Note: the PDK is modified. The flow below ran on IHP SG13G2 with a modified .lib file, in which the cells' delays, pin capacitances and power were randomly rescaled. The results are therefore not those of the original IHP SG13G2. The other PDK files (.lef, .gds, wire RC) are unchanged.

**src/rtl/seq_left_shifter_if.sv**
```systemverilog
// Operand/result bundle between the datapath controller and the sequential left shifter.
// The master issues start plus operands; the slave returns the result and busy/done status.
interface seq_left_shifter_if #(
  parameter int WIDTH = 8,
  parameter int AMT_W = 4
);
  logic             start;
  logic [WIDTH-1:0] data_in;
  logic [AMT_W-1:0] amount;
  logic             mode;
  logic             fill;
  logic [WIDTH-1:0] data_out;
  logic             busy;
  logic             done;

  modport master (
    output start, data_in, amount, mode, fill,
    input  data_out, busy, done
  );

  modport slave (
    input  start, data_in, amount, mode, fill,
    output data_out, busy, done
  );
endinterface

```
**src/rtl/seq_left_shifter.sv**
```systemverilog
// Multi-cycle LSL/ROL unit, one bit per clock; done pulses the cycle after the last shift (N+1 cycles).
// No backpressure: start is only sampled in IDLE; busy/done are decoded from state.
module seq_left_shifter #(
  parameter int WIDTH = 8,
  parameter int AMT_W = 4
) (
  input logic               clk,
  input logic               rst,
  seq_left_shifter_if.slave bus
);

  typedef enum logic [1:0] {
    IDLE   = 2'd0,
    SHIFT  = 2'd1,
    FINISH = 2'd2
  } state_e;

  typedef struct packed {
    logic mode;
    logic fill;
  } op_t;

  state_e           state, state_n;
  op_t              op, op_n;
  logic [WIDTH-1:0] work, work_n;
  logic [WIDTH-1:0] dout, dout_n;
  logic [WIDTH-1:0] shifted;
  logic [AMT_W-1:0] count, count_n;

  // Rotate feeds the MSB back in; logical shift feeds the latched fill bit.
  always_comb begin
    shifted = {work[WIDTH-2:0], (op.mode ? work[WIDTH-1] : op.fill)};
  end

  always_ff @(posedge clk or posedge rst) begin
    if (rst) begin
      state <= IDLE;
      op    <= '0;
      work  <= '0;
      count <= '0;
      dout  <= '0;
    end else begin
      state <= state_n;
      op    <= op_n;
      work  <= work_n;
      count <= count_n;
      dout  <= dout_n;
    end
  end

  always_comb begin
    state_n = state;
    op_n    = op;
    work_n  = work;
    count_n = count;
    dout_n  = dout;
    unique case (state)
      IDLE: begin
        if (bus.start) begin
          op_n.mode = bus.mode;
          op_n.fill = bus.fill;
          if (bus.amount == '0) begin
            dout_n  = bus.data_in;
            state_n = FINISH;
          end else begin
            work_n  = bus.data_in;
            count_n = bus.amount;
            state_n = SHIFT;
          end
        end
      end
      SHIFT: begin
        work_n  = shifted;
        count_n = count - AMT_W'(1);
        // count stops at 1, so it never wraps and no early exit is taken for large amounts
        if (count == AMT_W'(1)) begin
          dout_n  = shifted;
          state_n = FINISH;
        end
      end
      FINISH: begin
        state_n = IDLE;
      end
      default: begin
        state_n = IDLE;
      end
    endcase
  end

  assign bus.data_out = dout;
  assign bus.busy     = (state == SHIFT);
  assign bus.done     = (state == FINISH);

endmodule

```
**src/flat_wrapper.sv**
```systemverilog
// flat-port wrapper written by rule: the top's interface ports become plain ports
module seq_left_shifter_flat 
#(
  parameter int WIDTH = 8,
  parameter int AMT_W = 4
)
  (clk, rst, bus_start, bus_data_in, bus_amount, bus_mode, bus_fill, bus_data_out, bus_busy, bus_done);
  seq_left_shifter_if #(.WIDTH(WIDTH), .AMT_W(AMT_W)) bus_i ();
  input logic clk;
  input logic rst;
  input wire logic [$bits(bus_i.start)-1:0] bus_start;
  input wire logic [$bits(bus_i.data_in)-1:0] bus_data_in;
  input wire logic [$bits(bus_i.amount)-1:0] bus_amount;
  input wire logic [$bits(bus_i.mode)-1:0] bus_mode;
  input wire logic [$bits(bus_i.fill)-1:0] bus_fill;
  output wire logic [$bits(bus_i.data_out)-1:0] bus_data_out;
  output wire logic [$bits(bus_i.busy)-1:0] bus_busy;
  output wire logic [$bits(bus_i.done)-1:0] bus_done;
  assign bus_i.start = bus_start;
  assign bus_i.data_in = bus_data_in;
  assign bus_i.amount = bus_amount;
  assign bus_i.mode = bus_mode;
  assign bus_i.fill = bus_fill;
  assign bus_data_out = bus_i.data_out;
  assign bus_busy = bus_i.busy;
  assign bus_done = bus_i.done;
  seq_left_shifter #(.WIDTH(WIDTH), .AMT_W(AMT_W)) u_core (.clk(clk), .rst(rst), .bus(bus_i));
endmodule
```
**config.mk**
```make
export PLATFORM = ihp-sg13g2
export DESIGN_NAME = seq_left_shifter_flat
export DESIGN_NICKNAME = d
export VERILOG_FILES = /design/src/rtl/seq_left_shifter_if.sv /design/src/rtl/seq_left_shifter.sv /design/src/flat_wrapper.sv
export SDC_FILE = /design/constraint.sdc
export NUM_CORES = 1
export LEC_CHECK = 0
export BUFFER_PORTS_ARGS = -buffer_cell sg13g2_buf_1
export CAP_MARGIN = 20
export CORE_ASPECT_RATIO = 0.8
export CORE_MARGIN = 20
export CORE_UTILIZATION = 31
export CTS_CLUSTER_SIZE = 4
export DETAILED_ROUTE_END_ITERATION = 8
export GPL_ROUTABILITY_DRIVEN = 0
export LIB_FILES = /design/modified/sg13g2_stdcell_typ_1p20V_25C.lib
export PLACE_DENSITY_LB_ADDON = 0.05
export SLEW_MARGIN = 20
export SYNTH_ARGS = -nofsm -noshare
export SYNTH_HDL_FRONTEND = slang
export SYNTH_SLANG_ARGS = --single-unit
```
**constraint.sdc**
```tcl
create_clock -name clk -period 0.8 [get_ports clk]
set_input_delay 0.04 -clock clk [delete_from_list [all_inputs] [get_ports clk]]
set_output_delay 0.04 -clock clk [all_outputs]
set_load 0.05 [all_outputs]
```
**ihp-sg13g2_excerpts/config.mk**
```make
# From ihp-sg13g2/config.mk (excerpt)
# The design's config.mk overrides what is set with ?=.
export DONT_USE_CELLS += \
sg13g2_lgcp_1 \
sg13g2_sighold \
sg13g2_slgcp_1 \
sg13g2_dfrbp_2
export IO_PLACER_V ?= Metal2
export IO_PLACER_H ?= Metal3
export CORE_MARGIN ?= 17.5
export PLACE_DENSITY ?= 0.65
export MIN_ROUTING_LAYER    ?= Metal2
export MAX_ROUTING_LAYER    ?= Metal5
```
**ihp-sg13g2_excerpts/tech.lef**
```lef
# From ihp-sg13g2/lef/sg13g2_tech.lef (excerpt)
LAYER Metal1
  TYPE ROUTING ;
  DIRECTION HORIZONTAL ;
  PITCH 0.42 ;
  WIDTH 0.16 ;
END Metal1
LAYER Metal2
  TYPE ROUTING ;
  DIRECTION VERTICAL ;
  PITCH 0.48 ;
  WIDTH 0.20 ;
END Metal2
LAYER Metal3
  TYPE ROUTING ;
  DIRECTION HORIZONTAL ;
  PITCH 0.42 ;
  WIDTH 0.20 ;
END Metal3
LAYER Metal4
  TYPE ROUTING ;
  DIRECTION VERTICAL ;
  PITCH 0.48 ;
  WIDTH 0.20 ;
END Metal4
LAYER Metal5
  TYPE ROUTING ;
  DIRECTION HORIZONTAL ;
  PITCH 0.42 ;
  WIDTH 0.20 ;
END Metal5
# From ihp-sg13g2/lef/sg13g2_stdcell.lef (excerpt)
SITE CoreSite
  CLASS CORE ;
  SIZE 0.48 BY 3.78 ;
END CoreSite
```
**ihp-sg13g2_excerpts/setRC.tcl**
```tcl
# From ihp-sg13g2/setRC.tcl (excerpt)
# Resistance in kohm and capacitance in pF, per um of wire. Final timing uses extracted values instead.
set_layer_rc -layer Metal2 -resistance 2.53519E-03 -capacitance 1.69121E-04
set_layer_rc -layer Metal3 -resistance 1.54329E-03 -capacitance 1.82832E-04
set_layer_rc -layer Metal4 -resistance 6.31424E-04 -capacitance 1.66454E-04
set_layer_rc -layer Metal5 -resistance 6.84051E-04 -capacitance 8.57431E-05
set_wire_rc -signal -resistance 2.07259E-03 -capacitance 1.73072E-04
set_wire_rc -clock -resistance 2.48603E-03 -capacitance 1.44812E-04
```
**ihp-sg13g2_excerpts/modified/cells.lib**
```liberty
/* Modified .lib (not the original IHP SG13G2 values) */
/* An excerpt, not the whole library; the values are the modified ones that the flow read. Cells:
   for some kinds of gate, the type with the most total area after synthesis of run 1. It also
   covers part of the worst setup path after synthesis of run 1. Some of that path's arcs have their
   delay table, with only the index points near the path's slews and loads. Of an arc's conditions,
   only those that set its delay on the path are kept. Further tables are examples, with their first
   few index points only. Other cells, attributes and tables are omitted. */
/* /design/modified/sg13g2_stdcell_typ_1p20V_25C.lib (modified) */
library (sg13g2_stdcell_typ_1p20V_25C) {
  delay_model : table_lookup;
  capacitive_load_unit (1,pf);
  leakage_power_unit : "1pW";
  time_unit : "1ns";
  voltage_unit : "1V";
  nom_voltage : 1.2;
  power_lut_template (POWER_7x7ds1) {
    variable_1 : input_transition_time;
    variable_2 : total_output_net_capacitance;
  }
  lu_table_template (TIMING_DELAY_7x7ds1) {
    variable_1 : input_net_transition;
    variable_2 : total_output_net_capacitance;
  }
  power_lut_template (passive_POWER_7x1ds1) {
    variable_1 : input_transition_time;
  }
  cell (sg13g2_a21o_1) {
    area : 12.7008;
    pin (X) {
      direction : "output";
      function : "((A1*A2)+B1)";
      timing () {
        related_pin : "B1";
        timing_sense : positive_unate;
        timing_type : combinational;
        when : "(A1 * !A2)";
        cell_fall (TIMING_DELAY_7x7ds1) {
          index_1 ("0.0186, 0.0966");
          index_2 ("0.001, 0.0234");
          values ( \
            "0.0730136, 0.12535", \
            "0.0992655, 0.151903" \
          );
        }
      }
    }
    pin (A1) {
      direction : "input";
      capacitance : 0.00290781;
    }
    pin (A2) {
      direction : "input";
      capacitance : 0.00300385;
    }
    pin (B1) {
      direction : "input";
      capacitance : 0.00281584;
    }
  }
  cell (sg13g2_a21oi_1) {
    area : 9.072;
    cell_leakage_power : 62.9624;
    pin (Y) {
      direction : "output";
      function : "!((A1*A2)+B1)";
      timing () {
        related_pin : "A2";
        timing_sense : negative_unate;
        timing_type : combinational;
        cell_rise (TIMING_DELAY_7x7ds1) {
          index_1 ("0.0186, 0.0966, 0.174");
          index_2 ("0.001, 0.0234, 0.039");
          values ( \
            "0.0445059, 0.151025, 0.224206", \
            "0.0673308, 0.177906, 0.251201", \
            "0.0811102, 0.200456, 0.274456" \
          );
        }
      }
    }
    pin (A1) {
      direction : "input";
      capacitance : 0.00322489;
    }
    pin (A2) {
      direction : "input";
      capacitance : 0.00326295;
    }
    pin (B1) {
      direction : "input";
      capacitance : 0.00307977;
    }
  }
  cell (sg13g2_and2_1) {
    area : 9.072;
    cell_leakage_power : 116.969;
    pin (X) {
      direction : "output";
      function : "(A*B)";
      timing () {
        related_pin : "A";
        timing_sense : positive_unate;
        timing_type : combinational;
        cell_rise (TIMING_DELAY_7x7ds1) {
          index_1 ("0.0186, 0.0966");
          index_2 ("0.001, 0.0234");
          values ( \
            "0.0391155, 0.0796984", \
            "0.0581074, 0.0992645" \
          );
        }
      }
    }
    pin (A) {
      direction : "input";
      capacitance : 0.00244086;
    }
    pin (B) {
      direction : "input";
      capacitance : 0.00243468;
    }
  }
  cell (sg13g2_buf_8) {
    area : 23.5872;
    cell_leakage_power : 568.006;
    pin (X) {
      direction : "output";
      function : "A";
      timing () {
        related_pin : "A";
        timing_sense : positive_unate;
        timing_type : combinational;
        cell_rise (TIMING_DELAY_7x7ds1) {
          index_1 ("0.0186, 0.0966, 0.174");
          index_2 ("0.001, 0.1872");
          values ( \
            "0.0419028, 0.0965332", \
            "0.0702589, 0.125771", \
            "0.088707, 0.145692" \
          );
        }
      }
    }
    pin (A) {
      direction : "input";
      capacitance : 0.00745223;
    }
  }
  cell (sg13g2_dfrbpq_1) {
    area : 48.9888;
    cell_leakage_power : 505.411;
    pin (Q) {
      direction : "output";
      function : "IQ";
      timing () {
        related_pin : "CLK";
        timing_sense : non_unate;
        timing_type : rising_edge;
        cell_fall (TIMING_DELAY_7x7ds1) {
          index_1 ("0.0186, 0.0966, 0.174");
          index_2 ("0.001, 0.0234, 0.039");
          values ( \
            "0.137314, 0.186115, 0.216921", \
            "0.170786, 0.219699, 0.250627", \
            "0.193288, 0.242175, 0.273069" \
          );
        }
      }
    }
    pin (CLK) {
      direction : "input";
      capacitance : 0.0026312;
      internal_power () {
        rise_power (passive_POWER_7x1ds1) {
          index_1 ("0.0186, 0.0966");
          values ( \
            "0.0149132, 0.0143917" \
          );
        }
      }
    }
    pin (D) {
      direction : "input";
      capacitance : 0.00134864;
    }
    pin (RESET_B) {
      direction : "input";
      capacitance : 0.00483233;
    }
    ff (IQ,IQN) {
      clear : "RESET_B'";
      clocked_on : "CLK";
      next_state : "D";
    }
  }
  cell (sg13g2_inv_1) {
    area : 5.4432;
    cell_leakage_power : 66.1534;
    pin (Y) {
      direction : "output";
      function : "!(A)";
      timing () {
        related_pin : "A";
        timing_sense : negative_unate;
        timing_type : combinational;
        cell_rise (TIMING_DELAY_7x7ds1) {
          index_1 ("0.0186, 0.0966");
          index_2 ("0.039, 0.0648");
          values ( \
            "0.103791, 0.161607", \
            "0.139597, 0.1976" \
          );
        }
      }
    }
    pin (A) {
      direction : "input";
      capacitance : 0.00312552;
    }
  }
  cell (sg13g2_mux2_1) {
    area : 18.144;
    cell_leakage_power : 268.51;
    pin (X) {
      direction : "output";
      function : "(!S*A0)+(S*A1)";
      timing () {
        related_pin : "A0";
        timing_sense : positive_unate;
        timing_type : combinational;
        cell_rise (TIMING_DELAY_7x7ds1) {
          index_1 ("0.0186, 0.0966");
          index_2 ("0.001, 0.0234, 0.039");
          values ( \
            "0.0419918, 0.0795274, 0.103121", \
            "0.0608677, 0.0985802, 0.122225" \
          );
        }
      }
      internal_power () {
        related_pin : "S";
        rise_power (POWER_7x7ds1) {
          index_1 ("0.0186, 0.0966");
          index_2 ("0.001, 0.0234");
          values ( \
            "0.00880447, 0.00917365", \
            "0.00871587, 0.00906633" \
          );
        }
      }
    }
    pin (A0) {
      direction : "input";
      capacitance : 0.00294738;
    }
    pin (A1) {
      direction : "input";
      capacitance : 0.00305769;
    }
    pin (S) {
      direction : "input";
      capacitance : 0.00535333;
    }
  }
  cell (sg13g2_nand2b_1) {
    area : 9.072;
    cell_leakage_power : 87.4602;
    pin (Y) {
      direction : "output";
      function : "!(!A_N*B)";
    }
    pin (A_N) {
      direction : "input";
      capacitance : 0.00262335;
    }
    pin (B) {
      direction : "input";
      capacitance : 0.00353968;
    }
  }
  cell (sg13g2_nand2b_2) {
    area : 14.5152;
    pin (Y) {
      direction : "output";
      function : "!(!A_N*B)";
      timing () {
        related_pin : "A_N";
        timing_sense : positive_unate;
        timing_type : combinational;
        cell_fall (TIMING_DELAY_7x7ds1) {
          index_1 ("0.0186, 0.0966");
          index_2 ("0.001, 0.0468, 0.078");
          values ( \
            "0.0606338, 0.135528, 0.183581", \
            "0.0881186, 0.163174, 0.21129" \
          );
        }
      }
    }
    pin (A_N) {
      direction : "input";
      capacitance : 0.00257363;
    }
    pin (B) {
      direction : "input";
      capacitance : 0.00657032;
    }
  }
  cell (sg13g2_nor2_1) {
    area : 7.2576;
    cell_leakage_power : 63.8511;
    pin (Y) {
      direction : "output";
      function : "!(A+B)";
      timing () {
        related_pin : "B";
        timing_sense : negative_unate;
        timing_type : combinational;
        cell_fall (TIMING_DELAY_7x7ds1) {
          index_1 ("0.174, 0.3294");
          index_2 ("0.001, 0.0234");
          values ( \
            "0.0381805, 0.10791", \
            "0.0482084, 0.143891" \
          );
        }
      }
    }
    pin (A) {
      direction : "input";
      capacitance : 0.00337515;
    }
    pin (B) {
      direction : "input";
      capacitance : 0.00324016;
    }
  }
  cell (sg13g2_o21ai_1) {
    area : 9.072;
    cell_leakage_power : 136.771;
    pin (Y) {
      direction : "output";
      function : "!((A1+A2)*B1)";
      timing () {
        related_pin : "A1";
        timing_sense : negative_unate;
        timing_type : combinational;
        cell_rise (TIMING_DELAY_7x7ds1) {
          index_1 ("0.0186, 0.0966, 0.174");
          index_2 ("0.001, 0.0234");
          values ( \
            "0.0594889, 0.199028", \
            "0.08486, 0.227868", \
            "0.101357, 0.252551" \
          );
        }
      }
      internal_power () {
        related_pin : "B1";
        rise_power (POWER_7x7ds1) {
          index_1 ("0.0186, 0.0966");
          index_2 ("0.001, 0.0234");
          values ( \
            "0.00181245, 0.00236207", \
            "0.00164831, 0.00210947" \
          );
        }
      }
    }
    pin (A1) {
      direction : "input";
      capacitance : 0.00269724;
    }
    pin (A2) {
      direction : "input";
      capacitance : 0.00267248;
    }
    pin (B1) {
      direction : "input";
      capacitance : 0.0025677;
    }
  }
  cell (sg13g2_or4_1) {
    area : 14.5152;
    cell_leakage_power : 104.252;
    pin (X) {
      direction : "output";
      function : "(A+B+C+D)";
      timing () {
        related_pin : "A";
        timing_sense : positive_unate;
        timing_type : combinational;
        cell_rise (TIMING_DELAY_7x7ds1) {
          index_1 ("0.0186, 0.0966");
          index_2 ("0.001, 0.0234");
          values ( \
            "0.055391, 0.112497", \
            "0.0907166, 0.147697" \
          );
        }
      }
    }
    pin (A) {
      direction : "input";
      capacitance : 0.00235494;
    }
    pin (B) {
      direction : "input";
      capacitance : 0.00227241;
    }
    pin (C) {
      direction : "input";
      capacitance : 0.00224259;
    }
    pin (D) {
      direction : "input";
      capacitance : 0.00216788;
    }
  }
}
```
(results with the modified .lib)
Word level (Yosys, flattened, before mapping):

Index checks and enable logic that the tools add are counted.

* bits in registers: 24

* $add $sub $neg: 1
* equality and inequality tests: 7
* mux-type cells: 15
* reductions and logical operators: 7

Operator list (number)
* $mux W8: 5
* $pmux W8 S2: 2
* $mux W4: 2
* $pmux W4 S2: 1
* $mux W2: 3
* $eq A4 B1 Y1 const B: 1
* $logic_not A4 Y1: 1
* $ne A2 B1 Y1 const B: 2
* $ne A2 B2 Y1 const B: 2
* $pmux W2 S2: 1
* $reduce_and A2 Y1: 2
* $reduce_and A4 Y1: 1
* $sub A4 B1 Y4 const B: 1
* $reduce_and A3 Y1: 1
* $eq A2 B1 Y1 const B: 1
* $eq A2 B2 Y1 const B: 1
* $logic_not A2 Y1: 1
* $reduce_bool A2 Y1: 1
* $mux W1: 1

Longest topological paths before layout:

Gate-level depths: netlist of run 1.

* word-level depth: 4
* mapped depth: 5
* depth with buffers taken out: 5

Worst setup path after synthesis of run 1:

No wires, ideal clock.

* path kind: register to register
* start: register u_core.state[1]
* end: register u_core.count[2]
* library setup time: 107 ps
* arrival time: 612 ps
* data required time: 693 ps
* slack: 82 ps
* stages on the path, launching flop included: 6
* cells stage by stage: dfrbpq_1 > nand2b_2 > inv_1 > nor2_1 > a21o_1 > a21oi_1

* longest elaborated chain between the ends: 3

Ends and longest elaborated chain
* start: declaration: line seq_left_shifter.sv:23 `state_e state, state_n;`
* start signal: assignment: line seq_left_shifter.sv:43 `state <= state_n;`
* $eq A2 B1 Y1 (*)
* via bus_busy: line flat_wrapper.sv:17 `output wire logic [$bits(bus_i.busy)-1:0] bus_busy;`
* $reduce_bool A2 Y1 (no line)
* $reduce_and A3 Y1 (no line)
* end signal: assignment: line seq_left_shifter.sv:46 `count <= count_n;`
* end: declaration: line seq_left_shifter.sv:28 `logic [AMT_W-1:0] count, count_n;`

The timed path passes the listed nets; every way through them passes the cells marked *.
A chain may end at the register's enable or synchronous reset.

Worst setup path in the final report of run 1:

* start: register u_core.count[2]
* end: register u_core.dout[0] (netlist: u_core.bus.data_out[0])

* longest elaborated chain between the ends: 3

Ends and longest elaborated chain
* $eq A4 B1 Y1: line seq_left_shifter.sv:76 `if (count == AMT_W'(1)) begin`
* $ne A2 B1 Y1 (no line)
* $reduce_and A4 Y1 (no line)
* end signal: assignment: line seq_left_shifter.sv:47 `dout <= dout_n;`
* end: declaration: line seq_left_shifter.sv:26 `logic [WIDTH-1:0] dout, dout_n;`

Every way passes these cells.

Cells and area after synthesis of run 1, for the excerpt's cell types:

Cells by type
* dfrbpq_1: number 24, area of all instances 1175.7 um2
* mux2_1: number 25, area of all instances 453.6 um2
* o21ai_1: number 8, area of all instances 72.6 um2
* nor2_1: number 5, area of all instances 36.3 um2
* a21oi_1: number 3, area of all instances 27.2 um2
* nand2b_1: number 3, area of all instances 27.2 um2
* a21o_1: number 2, area of all instances 25.4 um2
* buf_8: number 1, area of all instances 23.6 um2
* inv_1: number 3, area of all instances 16.3 um2
* nand2b_2: number 1, area of all instances 14.5 um2
* or4_1: number 1, area of all instances 14.5 um2
* and2_1: number 1, area of all instances 9.1 um2
* other types (10): number 15, area of all instances 168.7 um2
* total: number 92, area of all instances 2064.7 um2

Worst setup path after synthesis of run 1, arc by arc:

No wires, ideal clock.

* path kind: register to register
* launch clock arrival: 0.0000 ns

Arcs
* dfrbpq_1: pins CLK to Q, edge in and out rise to fall, input slew 0.0000 ns, output load 0.0140 pF, cell delay 0.1576 ns
* nand2b_2: pins A_N to Y, edge in and out fall to fall, input slew 0.0460 ns, output load 0.0268 pF, cell delay 0.1126 ns
* inv_1: pins A to Y, edge in and out fall to rise, input slew 0.0714 ns, output load 0.0562 pF, cell delay 0.1667 ns
* nor2_1: pins B to Y, edge in and out rise to fall, input slew 0.1897 ns, output load 0.0028 pF, cell delay 0.0448 ns
* a21o_1: pins B1 to X, edge in and out fall to fall, input slew 0.0321 ns, output load 0.0032 pF, cell delay 0.0827 ns
* a21oi_1: pins A2 to Y, edge in and out fall to rise, input slew 0.0229 ns, output load 0.0013 pF, cell delay 0.0474 ns

* arrival time: 0.6118 ns
* data required time: 0.6935 ns
* slack: 0.0816 ns

(results with the modified .lib)
==> out/results.ini, run 1 <==
[outcome]
status=finished, final reports clean

[synth]
yosysSeqAreaShare=0.569
synth_area_per_cell_um2=22.4
synth.area.top_cells=dfrbpq_1 57%, mux2_1 22%, o21ai_1 3.5%
yosysUniqueCellTypes=22
ys_warn_count=1
synth_area_leader_cell=dfrbpq_1
mappedNetlistArea_mm2=0.00206
syn-num-nets=109
synth_top_area_share=0.569
ys_ff_latch=24
syn_inst=92

[floorplanning]
core_mm2=0.00617
start_util=0.335
die_area_mm2=0.0148
rows=18
io_pins=27
n_tap_cell=0
die_x_um=131
die_h_um=113

[global_routing]
first_global_vias=934
metal4_usage=0
gr-usage-metal3=0.0670
grt_use_metal2=0.0845
top_usage_layer=Metal2
grt_use_total=0.0373
grt_start_max_net_pins=9
antenna_found_initial=0
overflow=0
grt_pass1_wl_um=5880

[final_layout]
fin_nets=154
layout_common_cells=37 x buf_1, 25 x mux2_1, 24 x dfrbpq_1, 8 x o21ai_1, 6 x buf_4
fin_cells=135
fillers=395
drive_above_1_share=0.0963
fin_util=0.390
final_common_cell=buf_1
register_area_mm2=0.00118
syn_to_final_growth_pct=16.6
multi_input_area_um2=833
diodes=0

[sta]
rsz0062_at_grt=false
slew_violations=0
drv_fanout=0
slew_headroom=0.929
setup_violations=0
min_period_ns=0.777
tns_ns=0
tightest_slew_ns=0.178
hold_violations=0
clock.fmax_mhz=1290
finClkSkew_ns=0.00409
fin_crit_sh=0.971

[detailed_routing]
drc=0
drt_iter0_drc=38
drt_pre_antenna_iters=3
routed_wl_um=3700
ant_nets=0
wl_metal2_um=1870
post_drt_wl_per_cell_um=27.4
drt-vias-per-instance=5.92
metal4WireLength_um=0
vias=799
wl_metal3_um=1820

[clock_tree]
cts_tree=built
clock_latency_ns=0.14
ctsHoldBuffers=0
clkTransAtPathRegs_ns=0.03
clock-sinks=24
root_buffer=buf_4
cts_buffers=5
cts_buffer_depth=2
htreeDepth=2

[worst_setup_path]
crit_fanout=4
crit_arrival_ns=0.81
cp-start-kind=flip-flop
path_class=reg -> reg
critPathCaptureType=flip-flop
critical_path_required_ns=0.84

[min_path]
hold_path.class=in -> reg

[place]
hpwl_um=2890
placed_cells=129
port_buffers=26

[flow_run]
cap_viol_max_count=0

[pwr]
vdd_drop_max_v=0.0130
p_per_area_mw_per_mm2=2450
power_leakage_uw=0.158

[final timing paths]
| check | from | end | slack, ns | cells after the start |
|---|---|---|---|---|
| setup reg to reg | u_core.count[2]$_DFFE_PP0P_ | u_core.bus.data_out[0]$_DFFE_PP0P_ | 0.02 | 6 |
| min in group asynchronous | rst | u_core.state[0]$_DFFE_PP0P_ | 0.17 | 2 |
| max in group asynchronous | rst | u_core.bus.data_out[3]$_DFFE_PP0P_ | 0.42 | 3 |
| setup / recovery | u_core.count[2]$_DFFE_PP0P_ | u_core.bus.data_out[0]$_DFFE_PP0P_ | 0.02 | 6 |
| hold / removal | bus_mode | u_core.op[1]$_DFFE_PP0P_ | 0.03 | 2 |
| hold reg to reg | u_core.bus.data_out[7]$_DFFE_PP0P_ | u_core.bus.data_out[7]$_DFFE_PP0P_ | 0.24 | 1 |
[cells in the mapped netlist, drive strengths merged]
| cell | n |
|---|---|
| o21ai | 8 |
| nand2b | 4 |
| and2 | 1 |
| a21oi | 3 |
| nand3b | 2 |
| dfrbpq | 24 |
| buf | 3 |
| inv | 3 |
| nor3 | 3 |
| a22oi | 1 |
| a21o | 2 |
| nor2b | 3 |
| nor2 | 5 |
| nand3 | 2 |
| nor4 | 1 |
| nand2 | 1 |
| mux2 | 25 |
| or4 | 1 |
[kinds of logic (layout without fill, tap and decap cells)]
kind of cell | count (synthesis) | in the layout | share of synthesized area
DFF | 24 | 24 | 0.569
muxes | 25 | 25 | 0.220
buffers and inverters | 6 | 49 | 0.0308
and+or+nand+nor | 23 | 23 | 0.114
AOI/OAI and AO/OA | 14 | 14 | 0.0659
[worst max-delay path, cell delays in order, from the launching register on]
cell and delay, ns:
dfrbpq_1 0.17, nor2_1 0.07, nand3b_1 0.09, o21ai_1 0.12
buf_1 0.07, buf_1 0.07, mux2_1 0.09
[layer usage]
metal   share of wire  vias to the layer above
Metal5              0                        -
Metal4              0                        0
Metal3           0.49                        0
Metal2           0.51                      366
Metal1              -                      433
[through the flow]
stage	setup slack (ns)	hold WS (ns)	total power [uW]	area, um^2
floorplan	0.0816	0.121	5020	2060
global placement	0.0339	0.166	5470	2310
detailed placement	0.0250	0.169	5450	2310
CTS	0.00367	0.0207	5950	2390
global route	0.00396	0.0157	6200	2410
finish	0.0231	0.0270	5910	2410
[cell type report]
| class | count | area share |
|---|---|---|
| Timing Repair Buffer | 41 | 0.129 |
| Inverter | 3 | 0.00678 |
| Clock buffer | 5 | 0.0301 |
| Multi-Input combinational cell | 62 | 0.346 |
| Sequential cell | 24 | 0.488 |
[what timing repair did]
item	in CTS	in global routing
endpoints found under the hold margin	0	0
endpoints found under the setup margin	0	8
setup buffers	0	1
gates resized for setup	0	3
[power breakdown]
group | switching (uW) | internal, uW
Combinational | 985 | 916
Clock | 240 | 242
Sequential | 205 | 3320
[registers in the layout, summed over array words and instances, names as in the netlist]
name	count
u_core.state	2
u_core.count	4
u_core.op	2
u_core.work	8
u_core.bus.data_out	8
(Power assumes the default switching activity.)
==> run 2, diff against run 1 <==
--- a/config.mk
+++ b/config.mk
@@ -6,8 +6,8 @@
 export NUM_CORES = 1
 export LEC_CHECK = 0
+export ABC_CLOCK_PERIOD_IN_PS = 800
 export BUFFER_PORTS_ARGS = -buffer_cell sg13g2_buf_1
 export CAP_MARGIN = 20
 export CORE_ASPECT_RATIO = 0.8
-export CORE_MARGIN = 20
 export CORE_UTILIZATION = 31
 export CTS_CLUSTER_SIZE = 4
==> constraint.sdc (replaced) <==
create_clock -name clk -period 0.8 [get_ports clk]
set_input_delay 0.04 -clock clk [delete_from_list [all_inputs] [get_ports clk]]
set_output_delay 0.04 -clock clk [all_outputs]
set_load 0.005 [all_outputs]
(results with the modified .lib)
==> out/results.ini, run 2 (synthesized netlist as in run 1, its figures left out) <==
[outcome]
status=finished, final reports clean

[clock_tree]
root_buffer=buf_4
htreeDepth=2
cts_buffer_depth=2
clock-sinks=24
cts_buffers=5
clkTransAtPathRegs_ns=0.04
clock_latency_ns=0.14
cts_tree=built

[global_routing]
grt_use_metal2=0.102
gr-usage-metal3=0.0674
top_usage_layer=Metal2
grt_start_max_net_pins=9
metal4_usage=0
grt_use_total=0.0412
antenna_found_initial=0
overflow=0
first_global_vias=910
grt_pass1_wl_um=5880

[detailed_routing]
drt_pre_antenna_iters=4
routed_wl_um=3590
drt-vias-per-instance=5.94
metal4WireLength_um=19
drc=0
vias=802
wl_metal2_um=1850
drt_iter0_drc=54
post_drt_wl_per_cell_um=26.6
wl_metal3_um=1720
ant_nets=0

[pwr]
p_per_area_mw_per_mm2=2310
power_uw=5560
power_leakage_uw=0.158
vdd_drop_max_v=0.00888

[min_path]
hold_path.class=in -> reg

[sta]
clock.fmax_mhz=1380
finClkSkew_ns=0.00661
rsz0062_at_grt=true
tightest_slew_ns=0.168
hold_violations=0
min_period_ns=0.724
drv_fanout=0
fin_crit_sh=0.905
setup_violations=0
slew_violations=0
slew_headroom=0.933

[worst_setup_path]
path_class=reg -> reg
critical_path_required_ns=0.84
critPathCaptureType=flip-flop
cp_cell_sequence=nor2_2, nand3b_1, o21ai_1, buf_4, mux2_1
slowest_stage=dfrbpq_2
slowest_delay_ns=0.17
crit_arrival_ns=0.77
cp-start-kind=flip-flop
crit_fanout=7

[floorplanning]
start_util=0.335
die_area_mm2=0.0136
die_h_um=108
die_x_um=126
io_pins=27
rows=18
n_tap_cell=0
core_mm2=0.00617

[final_layout]
fin_cells=135
syn_to_final_growth_pct=16.7
diodes=0
multi_input_area_um2=829
final_common_cell=buf_1
register_area_mm2=0.00118
drive_above_1_share=0.119
fin_nets=154
fillers=388
layout_common_cells=36 x buf_1, 25 x mux2_1, 22 x dfrbpq_1, 8 x o21ai_1, 6 x buf_4

[place]
placed_cells=128
hpwl_um=2800
port_buffers=26

[flow_run]
cap_viol_max_count=0

==> run 2: power by group <==
part           switching [uW]  total [uW]  internal [uW]
combinational             611        1530            915
clock                     252         495            243
sequential                205        3540           3330
==> run 2: metal layers <==
metal	part of all wire	vias up
Metal5	0	-
Metal4	0.0053	0
Metal2	0.51	361
Metal3	0.48	6
Metal1	-	435
==> run 2: per-stage QoR <==
stage	instance area, um^2	hold slack (ns)	setup TNS, ns	worst slack, ns	utilization
after floorplan	2060	0.121	0	0.145	-
after global placement	2310	0.165	0	0.0139	0.374
after detailed placement	2310	0.166	0	0.0165	0.374
after CTS	2380	0.0193	0	0.00342	0.386
after global routing	2410	0.0166	-0.00783	-0.00550	0.390
final	2410	0.0240	0	0.0759	0.390
==> run 2: path summary, 6_finish.rpt <==
path                            cells past startpoint  slack [ns]                               start                            endpoint
worst min-delay path                                2        0.02                            bus_fill            u_core.op[0]$_DFFE_PP0P_
max in group asynchronous                           3        0.43                                 rst          u_core.work[6]$_DFFE_PP0P_
worst max register to register                      5        0.08         u_core.count[3]$_DFFE_PP0P_  u_core.bus.data_out[2]$_DFFE_PP0P_
worst max-delay path                                5        0.08         u_core.count[3]$_DFFE_PP0P_  u_core.bus.data_out[2]$_DFFE_PP0P_
min in group asynchronous                           2        0.17                                 rst         u_core.count[0]$_DFFE_PP0P_
worst min register to register                      1        0.24  u_core.bus.data_out[5]$_DFFE_PP0P_  u_core.bus.data_out[5]$_DFFE_PP0P_
==> run 2: area by class of cell <==
type / instances / share of cell area
Clock buffer: 5 / 0.0301
Inverter: 3 / 0.00678
Multi-Input combinational cell: 62 / 0.344
Sequential cell: 24 / 0.489
Timing Repair Buffer: 41 / 0.130
==> run 2: critical path, delay by kind of cell (launching register included) <==
family	cells	cell delay, ns
DFF	1	0.17
and+or+nand+nor	2	0.13
AOI/OAI and AO/OA	1	0.12
buffers and inverters	1	0.12
muxes	1	0.09
==> run 2: timing repair <==
action,in CTS,in global routing
endpoints found under the setup margin,0,6
hold buffers,0,0
resized for setup,0,4
setup buffers,0,3
==> run 3, diff against run 2 <==
Settings changed: CORE_ASPECT_RATIO 0.8 to unset, CORE_MARGIN set to 22, CORE_UTILIZATION 31 to 48.
(results with the modified .lib)
==> out/results.ini, run 3 (synthesized netlist as in run 1, its figures left out) <==
[floorplanning]
start_util=0.492
die_area_mm2=0.0120
die_h_um=110
core_mm2=0.00419
io_pins=27
n_tap_cell=0
rows=17
die_x_um=110

[pwr]
swShare=0.194
power_leakage_uw=0.0871
p_per_area_mw_per_mm2=2290
switchingPower_uw=1050
internal_power_uw=4340
seqPwrFrac=0.655
clkPwrFrac=0.067
comb_power_share=0.278
vdd_drop_max_v=0.00869

[worst_setup_path]
r2r-end=u_core.bus.data_out[6]$_DFFE_PP0P_
r2r_setup_slack_ns=0.07
crit_fanout=6
cp-start-kind=flip-flop
crit_buf_inv=1
r2r_start=u_core.count[2]$_DFFE_PP0P_
cp_cell_sequence=nor2_2, nand3b_1, o21ai_1, buf_4, mux2_1
critPathCaptureType=flip-flop
r2r_cells=5
critical-path-top-delay-family=flip-flops
slowest_delay_ns=0.19
slowest_stage=dfrbpq_1
critical_path_required_ns=0.84
path_class=reg -> reg
crit_arrival_ns=0.78

[clock_tree]
ctsHoldBuffers=0
clkTransAtPathRegs_ns=0.05
clock_latency_ns=0.14
cts_tree=built
root_buffer=buf_2
clock-sinks=24
cts_setup_buffers=0
cts_buffer_depth=2
cts_buffers=5
htreeDepth=2

[sta]
slew_violations=0
hold_violations=0
drv_fanout=0
whs_ns=0.0206
finClkSkew_ns=0.00859
tns_ns=0
setup_violations=0
fin_crit_sh=0.915
layout_setup_ws_ns=0.0682
rsz0062_at_grt=false
clock.fmax_mhz=1370
min_period_ns=0.732
tightest_slew_ns=0.189
slew_headroom=0.925

[place]
hpwl_um=2680
pre_cts_slack_ns=0.0714
placed_cells=127
port_buffers=26

[global_routing]
antenna_found_initial=0
first_global_vias=863
grt_start_max_net_pins=9
overflow=0
grt_pass1_wl_um=5340
grt_use_total=0.0414

[detailed_routing]
drt-vias-per-instance=6.09
drt_iter0_drc=43
routed_wl_um=3330
ant_nets=0
drt_pre_antenna_iters=4
vias=804
post_drt_wl_per_cell_um=25.2
drc=0

[final_layout]
drive_above_1_share=0.0985
multi_input_area_um2=829
layout_common_cells=34 x buf_1, 25 x mux2_1, 24 x dfrbpq_1, 8 x o21ai_1, 8 x buf_2
fillers=219
fin_nets=151
diodes=0
fin_cells=132
register_area_mm2=0.00118
syn_to_final_growth_pct=14.1
final_common_cell=buf_1

[min_path]
hold_path.class=in -> reg
min_from=bus_fill
min_path_cells=2
hold_path_end=u_core.op[0]$_DFFE_PP0P_

[flow_run]
cap_viol_max_count=0

[outcome]
status=finished, final reports clean

## run 3: cell type report
type                       count  share of cell area
clock buffer                   5              0.0193
inverter                       3             0.00693
multi-input combinational     62               0.352
sequential                    24               0.499
timing repair buffer          38               0.122
## run 3: stage by stage
step	instance area, um^2	utilization	total power, uW
6_report	2360	0.561	5390
5_1_grt	2360	0.561	5640
4_1_cts	2350	0.559	5420
3_5_place_dp	2300	0.548	5070
3_3_place_gp	2300	0.548	5060
2_1_floorplan	2060	-	4650
## run 3: power by group through the flow
| stage | combinational (uW) | sequential [uW] | clock, uW |
|---|---|---|---|
| 3_5_place_dp | 1500 | 3560 | 0 |
| 2_1_floorplan | 1120 | 3530 | 0 |
| 6_report | 1500 | 3530 | 361 |
| 4_1_cts | 1510 | 3530 | 371 |
| 5_1_grt | 1650 | 3590 | 406 |
| 3_3_place_gp | 1500 | 3560 | 0 |
## run 3: how the worst max path moves through the flow
stage / startpoint / end / slack (ns) / depth (start not counted)
after global placement: u_core.count[2]$_DFFE_PP0P_ / u_core.bus.data_out[3]$_DFFE_PP0P_ / 0.08 / 5
after CTS: u_core.count[2]$_DFFE_PP0P_ / u_core.bus.data_out[6]$_DFFE_PP0P_ / 0.04 / 5
final: u_core.count[2]$_DFFE_PP0P_ / u_core.bus.data_out[6]$_DFFE_PP0P_ / 0.07 / 5
after global routing: u_core.count[2]$_DFFE_PP0P_ / u_core.bus.data_out[6]$_DFFE_PP0P_ / 0.02 / 5
after detailed placement: u_core.count[2]$_DFFE_PP0P_ / u_core.bus.data_out[2]$_DFFE_PP0P_ / 0.07 / 5
after floorplan: u_core.state[1]$_DFFE_PP0P_ / u_core.bus.data_out[0]$_DFFE_PP0P_ / 0.15 / 4
## run 3: what timing repair did
action                                 in CTS  in global routing
resized for setup                           0                  2
endpoints found under the hold margin       0                  0
setup endpoints to repair                   0                  7
## run 3: routing by layer
metal   wire length (um)  global-route usage  vias up
Metal1                 -                   -      428
Metal2              1670              0.0998      359
Metal3              1580              0.0693       17
Metal4                76                   0        0
Metal5                 0                   0        -
